Note: the PDK is modified. The flow below ran on ASAP7 with modified .lib files, in which the cells' delays, pin capacitances and power were randomly rescaled. The results are therefore not those of the original ASAP7. The other PDK files (.lef, .gds, wire RC) are unchanged.

**src/rtl/shift_add_multiplier.sv**
```systemverilog
// rtl/shift_add_multiplier.sv - sequential unsigned n x n shift-and-add multiplier
// Retires one multiplier bit per clock through a combinational adder; Done pulses with the new Product.

module adder #(
  parameter int n = 4
) (
  input  logic [n-1:0] A,
  input  logic [n-1:0] M,
  output logic [n-1:0] Sum,
  output logic         C
);

  assign {C, Sum} = {1'b0, A} + {1'b0, M};

endmodule

module shift_add_multiplier #(
  parameter int n = 4
) (
  input  logic           Clock,
  input  logic           nReset,
  input  logic           Start,
  input  logic [n-1:0]   Multiplicand,
  input  logic [n-1:0]   Multiplier,
  output logic [2*n-1:0] Product,
  output logic           Ready,
  output logic           Done
);

  localparam int CW = $clog2(n) + 1;

  typedef enum logic [1:0] {IDLE, RUN, DONE} state_t;

  state_t          state;
  state_t          state_nx;
  logic [n-1:0]    Mreg;
  logic [n-1:0]    Acc;
  logic [n-1:0]    Qreg;
  logic            Cy;
  logic [CW-1:0]   Count;
  logic [n-1:0]    Sum;
  logic            C;
  logic            last_iter;
  logic            carry_in;
  logic [n-1:0]    acc_in;
  logic [2*n:0]    shifted;

  adder #(.n(n)) u_adder (
    .A   (Acc),
    .M   (Mreg),
    .Sum (Sum),
    .C   (C)
  );

  // Cy is always zero between iterations, so it stands in for the 1'b0 fill
  always_comb begin
    carry_in = Cy;
    acc_in   = Acc;
    if (Qreg[0]) begin
      carry_in = C;
      acc_in   = Sum;
    end
    shifted = {carry_in, acc_in, Qreg} >> 1;
  end

  assign last_iter = (Count == CW'(n - 1));

  always_ff @(posedge Clock or negedge nReset) begin
    if (!nReset) begin
      state <= IDLE;
    end else begin
      state <= state_nx;
    end
  end

  always_comb begin
    state_nx = state;
    case (state)
      IDLE:    if (Start) state_nx = RUN;
      RUN:     if (last_iter) state_nx = DONE;
      DONE:    state_nx = IDLE;
      default: state_nx = IDLE;
    endcase
  end

  always_ff @(posedge Clock or negedge nReset) begin
    if (!nReset) begin
      Mreg    <= '0;
      Acc     <= '0;
      Qreg    <= '0;
      Cy      <= 1'b0;
      Count   <= '0;
      Product <= '0;
    end else begin
      case (state)
        IDLE: begin
          if (Start) begin
            Mreg  <= Multiplicand;
            Qreg  <= Multiplier;
            Acc   <= '0;
            Cy    <= 1'b0;
            Count <= '0;
          end
        end
        RUN: begin
          Cy    <= shifted[2*n];
          Acc   <= shifted[2*n-1:n];
          Qreg  <= shifted[n-1:0];
          Count <= Count + CW'(1);
          if (last_iter) begin
            Product <= shifted[2*n-1:0];
          end
        end
        default: begin
        end
      endcase
    end
  end

  assign Ready = (state == IDLE);
  assign Done  = (state == DONE);

endmodule

```
**config.mk**
```make
export PLATFORM = asap7
export DESIGN_NAME = shift_add_multiplier
export DESIGN_NICKNAME = d
export VERILOG_FILES = /design/src/rtl/shift_add_multiplier.sv
export SDC_FILE = /design/constraint.sdc
export NUM_CORES = 1
export LEC_CHECK = 0
export CORE_MARGIN = 1
export CORE_UTILIZATION = 25
export CORNER = TC
export CTS_CLUSTER_SIZE = 16
export DETAILED_ROUTE_END_ITERATION = 8
export DONT_BUFFER_PORTS = 1
export PLACE_DENSITY_LB_ADDON = 0.2
export SYNTH_ARGS = -nofsm -noshare
export SYNTH_HDL_FRONTEND = slang
export SYNTH_SLANG_ARGS = --single-unit
export TC_NLDM_LIB_FILES = /design/modified/asap7sc7p5t_AO_RVT_TT_nldm_211120.lib /design/modified/asap7sc7p5t_INVBUF_RVT_TT_nldm_220122.lib /design/modified/asap7sc7p5t_OA_RVT_TT_nldm_211120.lib /design/modified/asap7sc7p5t_SIMPLE_RVT_TT_nldm_211120.lib /design/modified/asap7sc7p5t_SEQ_RVT_TT_nldm_220123.lib
export TNS_END_PERCENT = 50
```
**constraint.sdc**
```tcl
# times in ps, capacitances in fF
create_clock -name Clock -period 220 [get_ports Clock]
set_input_delay 11 -clock Clock [delete_from_list [all_inputs] [get_ports Clock]]
set_output_delay 11 -clock Clock [all_outputs]
set_load 1 [all_outputs]
```
**asap7_excerpts/config.mk**
```make
# Some lines of asap7/config.mk
# The design's config.mk overrides what is set with ?=.
export DONT_USE_CELLS          = *x1p*_ASAP7* *xp*_ASAP7*
export DONT_USE_CELLS          += SDF* ICG*
export PLACE_DENSITY ?= 0.60
export MIN_ROUTING_LAYER       ?= M2
export MIN_CLK_ROUTING_LAYER   ?= M4
export MAX_ROUTING_LAYER       ?= M7
```
**asap7_excerpts/tech.lef**
```lef
# Some lines of asap7/lef/asap7_tech_1x_201209.lef
LAYER M2
  TYPE ROUTING ;
  DIRECTION HORIZONTAL ;
  WIDTH 0.018 ;
  PITCH 0.045 0.036 ;
END M2
LAYER M3
  TYPE ROUTING ;
  DIRECTION VERTICAL ;
  PITCH 0.036 ;
  WIDTH 0.018 ;
END M3
LAYER M4
  TYPE ROUTING ;
  DIRECTION HORIZONTAL ;
  PITCH 0.048 ;
  WIDTH 0.024 ;
END M4
LAYER M5
  TYPE ROUTING ;
  DIRECTION VERTICAL ;
  PITCH 0.048 ;
  WIDTH 0.024 ;
END M5
LAYER M6
  TYPE ROUTING ;
  DIRECTION HORIZONTAL ;
  PITCH 0.064 ;
  WIDTH 0.032 ;
END M6
LAYER M7
  TYPE ROUTING ;
  DIRECTION VERTICAL ;
  PITCH 0.064 ;
  WIDTH 0.032 ;
  TYPE ROUTING ;
  DIRECTION VERTICAL ;
END M7
# Some lines of asap7/lef/asap7sc7p5t_28_R_1x_220121a.lef
SITE asap7sc7p5t
  CLASS CORE ;
  SIZE 0.054 BY 0.270 ;
END asap7sc7p5t
```
**asap7_excerpts/setRC.tcl**
```tcl
# Some lines of asap7/setRC.tcl
# Resistance in kohm and capacitance in fF, per um of wire. Final timing uses extracted values instead.
set_layer_rc -layer M2 -resistance 4.62311E-02 -capacitance 1.84542E-01
set_layer_rc -layer M3 -resistance 3.63251E-02 -capacitance 1.53955E-01
set_layer_rc -layer M4 -resistance 2.03083E-02 -capacitance 1.89434E-01
set_layer_rc -layer M5 -resistance 1.93005E-02 -capacitance 1.71593E-01
set_layer_rc -layer M6 -resistance 1.18619E-02 -capacitance 1.76146E-01
set_layer_rc -layer M7 -resistance 1.25311E-02 -capacitance 1.47030E-01
set_wire_rc -signal -resistance 3.23151E-02 -capacitance 1.73323E-01
set_wire_rc -clock -resistance 5.13971E-02 -capacitance 1.44549E-01
```
**asap7_excerpts/modified/cells.lib**
```liberty
/* Modified .lib (not the original ASAP7 values) */
/* An excerpt, not the whole library; the values are the modified ones that the flow read. Cells:
   for some kinds of gate, the type with the most total area after synthesis of run 1. It also
   covers part of the worst setup path after synthesis of run 1. Delay tables are given for some
   arcs of that path, cut to the rows and columns near its slews and loads. Where several tables fit
   an arc's edges, the slowest sets its delay; tables that set no delay on this path are left out.
   The other tables are samples, cut to their first index points. Units and nominal conditions, the
   same in each file, are given once. Other cells, attributes and tables are omitted. */
/* /design/modified/asap7sc7p5t_AO_RVT_TT_nldm_211120.lib (modified) */
library (asap7sc7p5t_AO_RVT_TT_nldm_211120) {
  delay_model : table_lookup;
  capacitive_load_unit (1,ff);
  leakage_power_unit : "1pW";
  time_unit : "1ps";
  voltage_unit : "1V";
  nom_voltage : 0.7;
  lu_table_template (delay_template_7x7_x1) {
    variable_1 : input_net_transition;
    variable_2 : total_output_net_capacitance;
  }
  cell (AO21x1_ASAP7_75t_R) {
    area : 0.08748;
    leakage_power () {
      value : 55.8132;
    }
    pin (Y) {
      direction : output;
      function : "(A1 * A2) + (B)";
      timing () {
        related_pin : "B";
        timing_sense : positive_unate;
        timing_type : combinational;
        when : "(!A1 * A2)";
        cell_fall (delay_template_7x7_x1) {
          index_1 ("5, 10");
          index_2 ("0.72, 1.44, 2.88");
          values ( \
            "17.8966, 20.5206, 25.05", \
            "18.9702, 21.5945, 26.1211" \
          );
        }
      }
    }
    pin (A1) {
      direction : input;
      capacitance : 0.594947;
    }
    pin (A2) {
      direction : input;
      capacitance : 0.609921;
    }
    pin (B) {
      direction : input;
      capacitance : 0.610689;
    }
  }
}
/* /design/modified/asap7sc7p5t_INVBUF_RVT_TT_nldm_220122.lib (modified) */
library (asap7sc7p5t_INVBUF_RVT_TT_nldm_211120) {
  lu_table_template (delay_template_7x7_x1) {
    variable_1 : input_net_transition;
    variable_2 : total_output_net_capacitance;
  }
  cell (BUFx2_ASAP7_75t_R) {
    area : 0.0729;
    leakage_power () {
      value : 60.0274;
    }
    pin (Y) {
      direction : output;
      function : "A";
      timing () {
        related_pin : "A";
        timing_sense : positive_unate;
        timing_type : combinational;
        cell_rise (delay_template_7x7_x1) {
          index_1 ("5, 10, 20");
          index_2 ("1.44, 2.88");
          values ( \
            "11.6546, 13.9364", \
            "12.878, 15.1118", \
            "15.1012, 17.3502" \
          );
        }
      }
    }
    pin (A) {
      direction : input;
      capacitance : 0.384681;
    }
  }
  cell (INVx1_ASAP7_75t_R) {
    area : 0.04374;
    leakage_power () {
      value : 31.2069;
    }
    pin (Y) {
      direction : output;
      function : "!A";
      timing () {
        related_pin : "A";
        timing_sense : negative_unate;
        timing_type : combinational;
        cell_fall (delay_template_7x7_x1) {
          index_1 ("10, 20, 40");
          index_2 ("0.72, 1.44, 2.88");
          values ( \
            "5.32198, 7.01012, 10.2374", \
            "6.97321, 9.22827, 12.6972", \
            "9.15561, 12.2976, 16.9624" \
          );
        }
      }
    }
    pin (A) {
      direction : input;
      capacitance : 0.657124;
    }
  }
}
/* /design/modified/asap7sc7p5t_OA_RVT_TT_nldm_211120.lib (modified) */
library (asap7sc7p5t_OA_RVT_TT_nldm_211120) {
  lu_table_template (delay_template_7x7_x1) {
    variable_1 : input_net_transition;
    variable_2 : total_output_net_capacitance;
  }
  power_lut_template (power_template_7x7_x1) {
    variable_1 : input_transition_time;
    variable_2 : total_output_net_capacitance;
  }
  cell (OA21x2_ASAP7_75t_R) {
    area : 0.10206;
    leakage_power () {
      value : 108.471;
    }
    pin (Y) {
      direction : output;
      function : "(A1 * B) + (A2 * B)";
      timing () {
        related_pin : "A1";
        timing_sense : positive_unate;
        timing_type : combinational;
        cell_rise (delay_template_7x7_x1) {
          index_1 ("5, 10, 20");
          index_2 ("1.44, 2.88, 5.76");
          values ( \
            "12.6209, 14.8276, 18.6577", \
            "13.531, 15.7361, 19.5614", \
            "15.5117, 17.6834, 21.5154" \
          );
        }
      }
      internal_power () {
        related_pin : "B";
        when : "(!A1 * A2)";
        rise_power (power_template_7x7_x1) {
          index_1 ("5, 10");
          index_2 ("1.44, 2.88");
          values ( \
            "0.202526, 0.212313", \
            "0.198208, 0.2077" \
          );
        }
      }
    }
    pin (A1) {
      direction : input;
      capacitance : 0.471481;
    }
    pin (A2) {
      direction : input;
      capacitance : 0.497157;
    }
    pin (B) {
      direction : input;
      capacitance : 0.486756;
    }
  }
}
/* /design/modified/asap7sc7p5t_SIMPLE_RVT_TT_nldm_211120.lib (modified) */
library (asap7sc7p5t_SIMPLE_RVT_TT_nldm_211120) {
  lu_table_template (delay_template_7x7_x1) {
    variable_1 : input_net_transition;
    variable_2 : total_output_net_capacitance;
  }
  power_lut_template (power_template_7x7_x1) {
    variable_1 : input_transition_time;
    variable_2 : total_output_net_capacitance;
  }
  cell (AND2x2_ASAP7_75t_R) {
    area : 0.08748;
    leakage_power () {
      value : 58.4165;
    }
    pin (Y) {
      direction : output;
      function : "(A * B)";
      timing () {
        related_pin : "B";
        timing_sense : positive_unate;
        timing_type : combinational;
        cell_fall (delay_template_7x7_x1) {
          index_1 ("5, 10");
          index_2 ("1.44, 2.88");
          values ( \
            "16.1565, 18.7868", \
            "17.5932, 20.2381" \
          );
        }
      }
    }
    pin (A) {
      direction : input;
      capacitance : 0.425327;
    }
    pin (B) {
      direction : input;
      capacitance : 0.463163;
    }
  }
  cell (FAx1_ASAP7_75t_R) {
    area : 0.20412;
    pin (CON) {
      direction : output;
      function : "(!A * !B) + (!A * !CI) + (!B * !CI)";
      timing () {
        related_pin : "B";
        timing_sense : negative_unate;
        timing_type : combinational;
        when : "(!A * CI)";
        cell_rise (delay_template_7x7_x1) {
          index_1 ("10, 20");
          index_2 ("0.72, 1.44, 2.88");
          values ( \
            "18.2868, 23.1275, 32.6066", \
            "20.8921, 25.7783, 35.263" \
          );
        }
      }
    }
    pin (SN) {
      direction : output;
      function : "(A * B * !CI) + (A * !B * CI) + (!A * B * CI) + (!A * !B * !CI)";
    }
    pin (A) {
      direction : input;
      capacitance : 1.27887;
    }
    pin (B) {
      direction : input;
      capacitance : 1.3977;
    }
    pin (CI) {
      direction : input;
      capacitance : 1.04612;
    }
  }
  cell (MAJx2_ASAP7_75t_R) {
    area : 0.13122;
    leakage_power () {
      value : 80.6228;
    }
    pin (Y) {
      direction : output;
      function : "(A * B) + (A * C) + (B * C)";
    }
    pin (A) {
      direction : input;
      capacitance : 0.418333;
    }
    pin (B) {
      direction : input;
      capacitance : 0.789397;
    }
    pin (C) {
      direction : input;
      capacitance : 0.671307;
    }
  }
  cell (NAND2x1_ASAP7_75t_R) {
    area : 0.08748;
    leakage_power () {
      value : 55.6537;
    }
    pin (Y) {
      direction : output;
      function : "(!A) + (!B)";
      timing () {
        related_pin : "A";
        timing_sense : negative_unate;
        timing_type : combinational;
        cell_rise (delay_template_7x7_x1) {
          index_1 ("5, 10");
          index_2 ("0.72, 1.44");
          values ( \
            "7.8866, 10.1394", \
            "9.1903, 11.517" \
          );
        }
      }
      internal_power () {
        related_pin : "B";
        rise_power (power_template_7x7_x1) {
          index_1 ("5, 10");
          index_2 ("0.72, 1.44");
          values ( \
            "0.22104, 0.229833", \
            "0.212344, 0.219233" \
          );
        }
      }
    }
    pin (A) {
      direction : input;
      capacitance : 0.871361;
    }
    pin (B) {
      direction : input;
      capacitance : 0.871491;
    }
  }
  cell (NOR2x1_ASAP7_75t_R) {
    area : 0.08748;
    leakage_power () {
      value : 56.6233;
    }
    pin (Y) {
      direction : output;
      function : "(!A * !B)";
      timing () {
        related_pin : "B";
        timing_sense : negative_unate;
        timing_type : combinational;
        cell_rise (delay_template_7x7_x1) {
          index_1 ("5, 10");
          index_2 ("0.72, 1.44, 2.88");
          values ( \
            "5.67175, 7.7024, 11.6387", \
            "6.70228, 8.78329, 12.677" \
          );
        }
      }
    }
    pin (A) {
      direction : input;
      capacitance : 0.730993;
    }
    pin (B) {
      direction : input;
      capacitance : 0.742541;
    }
  }
  cell (OR3x1_ASAP7_75t_R) {
    area : 0.08748;
    leakage_power () {
      value : 54.3326;
    }
    pin (Y) {
      direction : output;
      function : "(A) + (B) + (C)";
      timing () {
        related_pin : "A";
        timing_sense : positive_unate;
        timing_type : combinational;
        cell_rise (delay_template_7x7_x1) {
          index_1 ("5, 10");
          index_2 ("0.72, 1.44");
          values ( \
            "12.7725, 15.7104", \
            "14.3812, 17.3135" \
          );
        }
      }
    }
    pin (A) {
      direction : input;
      capacitance : 0.419971;
    }
    pin (B) {
      direction : input;
      capacitance : 0.392674;
    }
    pin (C) {
      direction : input;
      capacitance : 0.392877;
    }
  }
  cell (TIEHIx1_ASAP7_75t_R) {
    area : 0.04374;
    leakage_power () {
      value : 0.622551;
    }
    pin (H) {
      direction : output;
      function : "1";
    }
  }
  cell (XNOR2x2_ASAP7_75t_R) {
    area : 0.16038;
    leakage_power () {
      value : 89.8841;
    }
    pin (Y) {
      direction : output;
      function : "(A * B) + (!A * !B)";
      timing () {
        related_pin : "B";
        timing_sense : negative_unate;
        timing_type : combinational;
        when : "!A";
        cell_fall (delay_template_7x7_x1) {
          index_1 ("5, 10, 20, 40");
          index_2 ("1.44, 2.88");
          values ( \
            "26.2797, 29.0935", \
            "27.4221, 30.2099", \
            "29.4434, 32.2499", \
            "32.4646, 35.2674" \
          );
        }
      }
    }
    pin (A) {
      direction : input;
      capacitance : 0.826757;
    }
    pin (B) {
      direction : input;
      capacitance : 0.799296;
    }
  }
}
/* /design/modified/asap7sc7p5t_SEQ_RVT_TT_nldm_220123.lib (modified) */
library (asap7sc7p5t_SEQ_RVT_TT_nldm_220123) {
  lu_table_template (delay_template_7x7) {
    variable_1 : input_net_transition;
    variable_2 : total_output_net_capacitance;
  }
  power_lut_template (passive_power_template_7x1) {
    variable_1 : input_transition_time;
  }
  cell (DFFASRHQNx1_ASAP7_75t_R) {
    area : 0.37908;
    leakage_power () {
      value : 161.591;
    }
    pin (QN) {
      direction : output;
      function : "IQN";
      timing () {
        related_pin : "CLK";
        timing_sense : non_unate;
        timing_type : rising_edge;
        cell_rise (delay_template_7x7) {
          index_1 ("5, 10");
          index_2 ("0.72, 1.44, 2.88, 5.76");
          values ( \
            "40.0031, 44.0486, 50.7012, 61.7048", \
            "41.3483, 45.3926, 52.0497, 63.054" \
          );
        }
      }
    }
    pin (CLK) {
      direction : input;
      capacitance : 0.328658;
      internal_power () {
        when : "(!D * !RESETN * !SETN * !QN)";
        rise_power (passive_power_template_7x1) {
          index_1 ("5, 10");
          values ( \
            "0.336438, 0.332776" \
          );
        }
      }
    }
    pin (D) {
      direction : input;
      capacitance : 0.398792;
    }
    pin (RESETN) {
      direction : input;
      capacitance : 0.525251;
    }
    pin (SETN) {
      direction : input;
      capacitance : 0.766409;
    }
    ff (IQN,IQNN) {
      clear : "!SETN";
      clocked_on : "CLK";
      next_state : "!D";
      preset : "!RESETN";
    }
  }
}
```
The following results are with the modified .lib, not the original.
* Cells and area after synthesis of run 1, for the excerpt's cell types
Instances and area:
- DFFASRHQNx1 | count 25, area 9.477 µm²
- NAND2x1 | count 12, area 1.050 µm²
- OA21x2 | count 8, area 0.816 µm²
- NOR2x1 | count 9, area 0.787 µm²
- INVx1 | count 17, area 0.744 µm²
- AO21x1 | count 8, area 0.700 µm²
- AND2x2 | count 6, area 0.525 µm²
- XNOR2x2 | count 3, area 0.481 µm²
- BUFx2 | count 5, area 0.364 µm²
- MAJx2 | count 2, area 0.262 µm²
- OR3x1 | count 3, area 0.262 µm²
- FAx1 | count 1, area 0.204 µm²
- TIEHIx1 | count 1, area 0.044 µm²
- other types (11) | count 26, area 3.076 µm²
- total | count 126, area 18.794 µm²

* Worst setup path after synthesis of run 1, arc by arc
Ideal clock, no wire load.
Launch: path type register to register, clock arrival at the launching flip-flop 0.0 ps
Arc by arc:
- DFFASRHQNx1 | arc CLK->QN, edge in and out rise->rise, slew at the input 0.0 ps, fanout 4, load 2.30 fF, arc delay 46.7 ps, arrival at the output 46.7 ps
- INVx1 | arc A->Y, edge in and out rise->fall, slew at the input 26.6 ps, fanout 2, load 1.82 fF, arc delay 11.3 ps, arrival at the output 57.9 ps
- FAx1 | arc B->CON, edge in and out fall->rise, slew at the input 12.6 ps, fanout 2, load 1.47 fF, arc delay 24.0 ps, arrival at the output 81.9 ps
- XNOR2x2 | arc B->Y, edge in and out rise->fall, slew at the input 38.0 ps, fanout 1, load 0.74 fF, arc delay 30.8 ps, arrival at the output 112.7 ps
- NOR2x1 | arc B->Y, edge in and out fall->rise, slew at the input 7.4 ps, fanout 1, load 0.80 fF, arc delay 6.4 ps, arrival at the output 119.1 ps
- XNOR2x2 | arc B->Y, edge in and out rise->fall, slew at the input 8.6 ps, fanout 2, load 0.96 fF, arc delay 26.2 ps, arrival at the output 145.3 ps
- AND2x2 | arc B->Y, edge in and out fall->fall, slew at the input 8.1 ps, fanout 1, load 0.61 fF, arc delay 15.5 ps, arrival at the output 160.8 ps
- AO21x1 | arc B->Y, edge in and out fall->fall, slew at the input 6.3 ps, fanout 1, load 0.40 fF, arc delay 17.0 ps, arrival at the output 177.8 ps
At the end point: data arrival time 177.8 ps, data required time 213.9 ps, slack 36.0 ps

The following results are with the modified .lib, not the original.
==> impl_metrics.ini, run 1 <==
[setup_path]
crit_family = XOR/XNOR gates
startpoint_type = flip-flop
crit_arrival_ps = 225
worstPathRequired_ps = 248
cpMostUsedCell = XNOR2x2
rr_worst_depth = 7
cp_max_fo = 4
cp.depth = 7
reg2reg_setup_slack_ps = 23
crit_path_top_delay_cell = DFFASRHQNx1
crit_path_max_incr_delay_ps = 56
endpoint_kind = flip-flop
cp_num_buf_inv = 1
criticalPathCategory = reg -> reg
crit_chain = INVx1 > FAx1 > XNOR2x2 > NOR2x1 > XNOR2x2 > AND2x2 > AO21x1

[power_and_ir_drop]
ir_drop_uv = 5990
switchingPower_uw = 248
internal_power_uw = 539
power_leakage_nw = 7.06
sw_frac_of_total = 0.316
p_clk_frac = 0.064
combPwrFrac = 0.518
p_per_area_nw_per_um2 = 34400
seq_power_share = 0.419

[cells_and_area]
fillers = 367
stdcell_area_um2 = 22.9
fin_nets = 180
final_cell_mix = DFFASRHQNx1 (25), TIEHIx1 (25), BUFx2 (19), INVx1 (17), NAND2x1 (12)
syn_to_final_growth_pct = 21.7
n_antenna_cell = 0
drive_above_1_share = 0.293

[yosys]
ys.flop_type = DFFASRHQNx1
synth_top_area_frac = 0.504
syn_avg_cell_area_um2 = 0.149
syn_inst = 126
syn-cell-area_um2 = 18.8
ys_types = 24
ys_seq_area_frac = 0.504
ys.warnings.count = 1
synth-async-reset-ratio = 1.00
synth_area_leaders = DFFASRHQNx1 (50%), NAND2x1 (5.6%), OA21x2 (4.3%)
synth_top_area_cell = DFFASRHQNx1
yosys_register_bits = 25

[run]
maxCapViolCount = 0

[global_routing]
grt_max_degree = 26
grt.overflow.total = 0
first_global_vias = 1221
track_usage = 0.0407
grt_pass1_wl_um = 572

[drt]
wl_m4_um = 27
wirelength_um = 360
dr.max_layer_used = M5
wl_m3_um = 162
wl_per_cell_um = 1.57
antenna_left = 0
via_per_inst = 5.50
via_count = 1260
drtIter0Drc = 32
drc_errors = 0
drt_first_pass_iters = 2
wl_m2_um = 153

[cts]
cts_resized = 0
path_clk_slew_ps = 23
tritoncts = done
clock-sinks = 25
h-tree-depth = 1
clock-root-buffer = BUFx2
clock_latency_ps = 30
cts_buffers = 3
cts_buffer_depth = 2

[sta]
slew_headroom = 0.777
period_share = 0.894
fin_tns_setup_ps = 0
worstMarginPinSlew_ps = 71.3
finalClockSkew_ps = 2.82
finalHoldViolCount = 0
fmax_ghz = 5.08
period_needed_ps = 197
finalSetupViolations = 0
finalMaxSlewViolations = 0
grt_setup_unrepaired = false

[die]
dieWidth_um = 10.7
fp.dieH_um = 10.7
io_pins = 21
core_area_um2 = 72.3
fp.dieArea_um2 = 114
start_util = 0.260
rows = 31

[hold_path]
hold_class = in -> async

[placed_design]
io_buffers = 0
place_area_um2 = 21.5
gp_congestion = 0.511
dpl.hpwl_um = 272

[status]
status = completed
## routing by layer
layer | vias up | global-route usage
M1 | 467 | -
M2 | 721 | 0.0923
M3 | 57 | 0.0775
M4 | 15 | 0.0141
M5 | 0 | 0.0161
M6 | 0 | 0
M7 | - | 0
## cells in the mapped netlist, drive strengths merged, types with 3 or more instances
master / instances
AND2: 6
AND3: 4
AO21: 8
AO32: 3
AOI21: 4
BUF: 6
DFFASRHQN: 25
INV: 17
NAND2: 12
NOR2: 9
OA21: 8
OA211: 5
OAI21: 4
OR3: 3
XNOR2: 3
## registers in the layout, indices dropped and copies added (netlist names)
| name | flops |
|---|---|
| Count | 3 |
| state | 2 |
| Qreg | 4 |
| Acc | 4 |
| Mreg | 4 |
| Product | 8 |
## power by group through the flow
stage	sequential [mW]	clock, mW	combinational, mW
detailed placement	0.335	0	0.394
floorplan	0.319	0	0.372
global placement	0.334	0	0.390
global route	0.334	0.0555	0.427
finish	0.329	0.0503	0.407
CTS	0.330	0.0530	0.410
## worst min-delay path, cell delays in order
cell,delay (ps)
BUFx2,9
BUFx2,10
BUFx2,30
## cell type report
type                       instances  area (µm²)  area share
clock buffer                       4       0.292      0.0127
inverter                          17       0.744      0.0325
multi-input combinational         77        8.02       0.351
sequential                        25        9.48       0.414
tap                               62        1.81      0.0790
tie                               25        1.09      0.0478
timing repair buffer              19        1.44      0.0631
## path summary, 6_finish.rpt
path / startpoint / to
worst max-delay path: Acc[1] / Product[5]
worst min-delay path: nReset / Acc[0]
worst max register to register: Acc[1] / Product[5]
worst min register to register: Product[7] / Product[7]
max in group asynchronous: nReset / Product[7]
min in group Clock: Multiplier[1] / Qreg[1]
## timing repair
item	in CTS	in global routing
hold endpoints to repair	36	0
setup buffers	0	0
hold buffers	15	0
## cell families (layout without fill, tap and decap cells)
kind of cell / count (synthesis) / in the layout / synth area share
other: 1 / 25 / 0.00233
AO/OA/AOI/OAI: 33 / 33 / 0.189
flip-flops: 25 / 25 / 0.504
XOR/XNOR: 4 / 4 / 0.0349
AND/OR/NAND/NOR: 37 / 37 / 0.178
adder cells (fa/ha/maj): 3 / 3 / 0.0248
buffers and inverters: 23 / 40 / 0.0667
## per-stage QoR
stage | power (mW) | utilization | setup WS, ps | hold slack (ps) | std cells
floorplan | 0.691 | - | 36.0 | -5.51 | 150
global placement | 0.724 | 0.297 | 27.1 | -4.98 | 210
detailed placement | 0.728 | 0.297 | 25.7 | -5.03 | 210
CTS | 0.793 | 0.316 | 23.6 | 2.36 | 229
global route | 0.817 | 0.316 | 17.8 | 1.98 | 229
finish | 0.787 | 0.316 | 23.3 | 3.48 | 229
Power figures use the tool's default switching activity.
==> inputs of run 2 (changes only) <==
--- a/config.mk
+++ b/config.mk
@@ -11,6 +11,7 @@
 export CTS_CLUSTER_SIZE = 16
 export DETAILED_ROUTE_END_ITERATION = 8
 export DONT_BUFFER_PORTS = 1
+export HOLD_SLACK_MARGIN = 6.0
 export PLACE_DENSITY_LB_ADDON = 0.2
 export SYNTH_ARGS = -nofsm -noshare
 export SYNTH_HDL_FRONTEND = slang
The following results are with the modified .lib, not the original.
==> impl_metrics.ini, run 2 (synthesis gave the netlist of run 1 again) <==
[cells_and_area]
final_util = 0.325
fillers = 369
fin_nets = 189
seq_area_um2 = 9.48
largest_register_ff_count = 8
drive_above_1_share = 0.330
final_cell_mix = BUFx2 (28), DFFASRHQNx1 (25), TIEHIx1 (25), INVx1 (17), NAND2x1 (12)
n_antenna_cell = 0
syn_to_final_growth_pct = 25.2
multi_input_area_um2 = 8.02
layout_commonest_cell = BUFx2
regMostFlops = Product

[drt]
antenna_left = 0
via_per_inst = 5.46
drt_first_pass_iters = 3
via_count = 1300
drtIter0Drc = 22
wirelength_um = 366
wl_per_cell_um = 1.54
drc_errors = 0

[cts]
h-tree-depth = 1
clock_latency_ps = 30
cts_resized = 0
tritoncts = done
clock-root-buffer = BUFx2
cts_buffer_depth = 2
cts_buffers = 3
clock-sinks = 25
path_clk_slew_ps = 22

[setup_path]
worstSetupEndpoint = Product[5]
crit_arrival_ps = 225
cp-startpoint = Acc[1]
rr_worst_depth = 7
crit_path_top_delay_cell = DFFASRHQNx1
crit-reg2reg-launch = Acc[1]
endpoint_kind = flip-flop
criticalPathCategory = reg -> reg
worstPathRequired_ps = 248
reg2reg_setup_slack_ps = 23
crit_chain = INVx1 > FAx1 > XNOR2x2 > NOR2x1 > XNOR2x2 > AND2x2 > AO21x1
rr_endpoint = Product[5]
cp_max_fo = 4
crit_path_max_incr_delay_ps = 57
cpMostUsedCell = XNOR2x2
startpoint_type = flip-flop

[die]
fp.dieH_um = 10.7
dieWidth_um = 10.7
rows = 31
fp.dieArea_um2 = 114
start_util = 0.260
io_pins = 21
core_area_um2 = 72.3

[power_and_ir_drop]
power_leakage_nw = 7.37
ir_drop_uv = 5980
p_per_area_nw_per_um2 = 33900

[global_routing]
first_global_vias = 1279
track_usage = 0.0412
grt_pass1_wl_um = 584
grt_max_degree = 26
grt.overflow.total = 0

[sta]
holdWs_ps = 9.43
fmax_ghz = 5.08
period_share = 0.895
fin_tns_setup_ps = 0
worstMarginPinSlew_ps = 72.0
slew_headroom = 0.775
grt_setup_unrepaired = false
finalMaxSlewViolations = 0
finalSetupViolations = 0
setup_ws_ps = 23.1
finalClockSkew_ps = 2.45
period_needed_ps = 197
finalHoldViolCount = 0

[status]
status = completed

[hold_path]
hold_class = in -> reg

[run]
maxCapViolCount = 0

[placed_design]
io_buffers = 0
dpl.hpwl_um = 272
post-place-ws_ps = 25.7
gp_congestion = 0.511
-- run 2: repair_timing --
action                     in CTS  in global routing
setup buffers                   0                  0
hold endpoints to repair       39                  2
hold buffers                   22                  2
setup endpoints to repair       0                  0
-- run 2: worst min path at each step --
stage	depth (start not counted)	end	slack, ps	start
after floorplan	0	Acc[0]	-6	nReset
after global placement	0	Product[1]	-5	nReset
after detailed placement	0	Product[1]	-5	nReset
after CTS	3	Mreg[3]	6	Multiplicand[3]
after global routing	4	Acc[3]	8	Start
final	4	Acc[3]	9	Start
-- run 2: per-layer routing --
layer / part of all wire / global-route usage / routed length (µm)
M2: 0.43 / 0.0916 / 158
M3: 0.46 / 0.0811 / 167
M4: 0.068 / 0.0133 / 25
M5: 0.038 / 0.0154 / 14
M6: 0 / 0 / 0
M7: 0 / 0 / 0
-- run 2: through the flow --
stage	cell area (µm²)	power [mW]	cells
finish	23.5	0.797	238
global route	23.5	0.826	238
CTS	23.4	0.801	236
detailed placement	21.5	0.728	210
global placement	21.5	0.724	210
floorplan	19.8	0.691	150
-- run 2: critical path, delay by kind of cell, from the launching register on --
kind | cells | cell delay, ps
flops | 1 | 57
simple gates | 2 | 23
fa+ha+maj | 1 | 27
xor+xnor | 2 | 58
buf+inv | 1 | 13
compound gates | 1 | 17
-- run 2: where the power goes --
part           leakage, nW  internal (mW)  switching (mW)
clock network        0.120         0.0198          0.0305
registers             2.38          0.277          0.0526
logic                 4.87          0.249           0.167
total                 7.37          0.546           0.251
-- run 2: final cells by class --
class	instances	share of cell area
Clock buffer	4	0.0124
Sequential cell	25	0.403
Inverter	17	0.0316
Tap cell	62	0.0768
Multi-Input combinational cell	77	0.341
Timing Repair Buffer	28	0.0892
Tie cell	25	0.0465
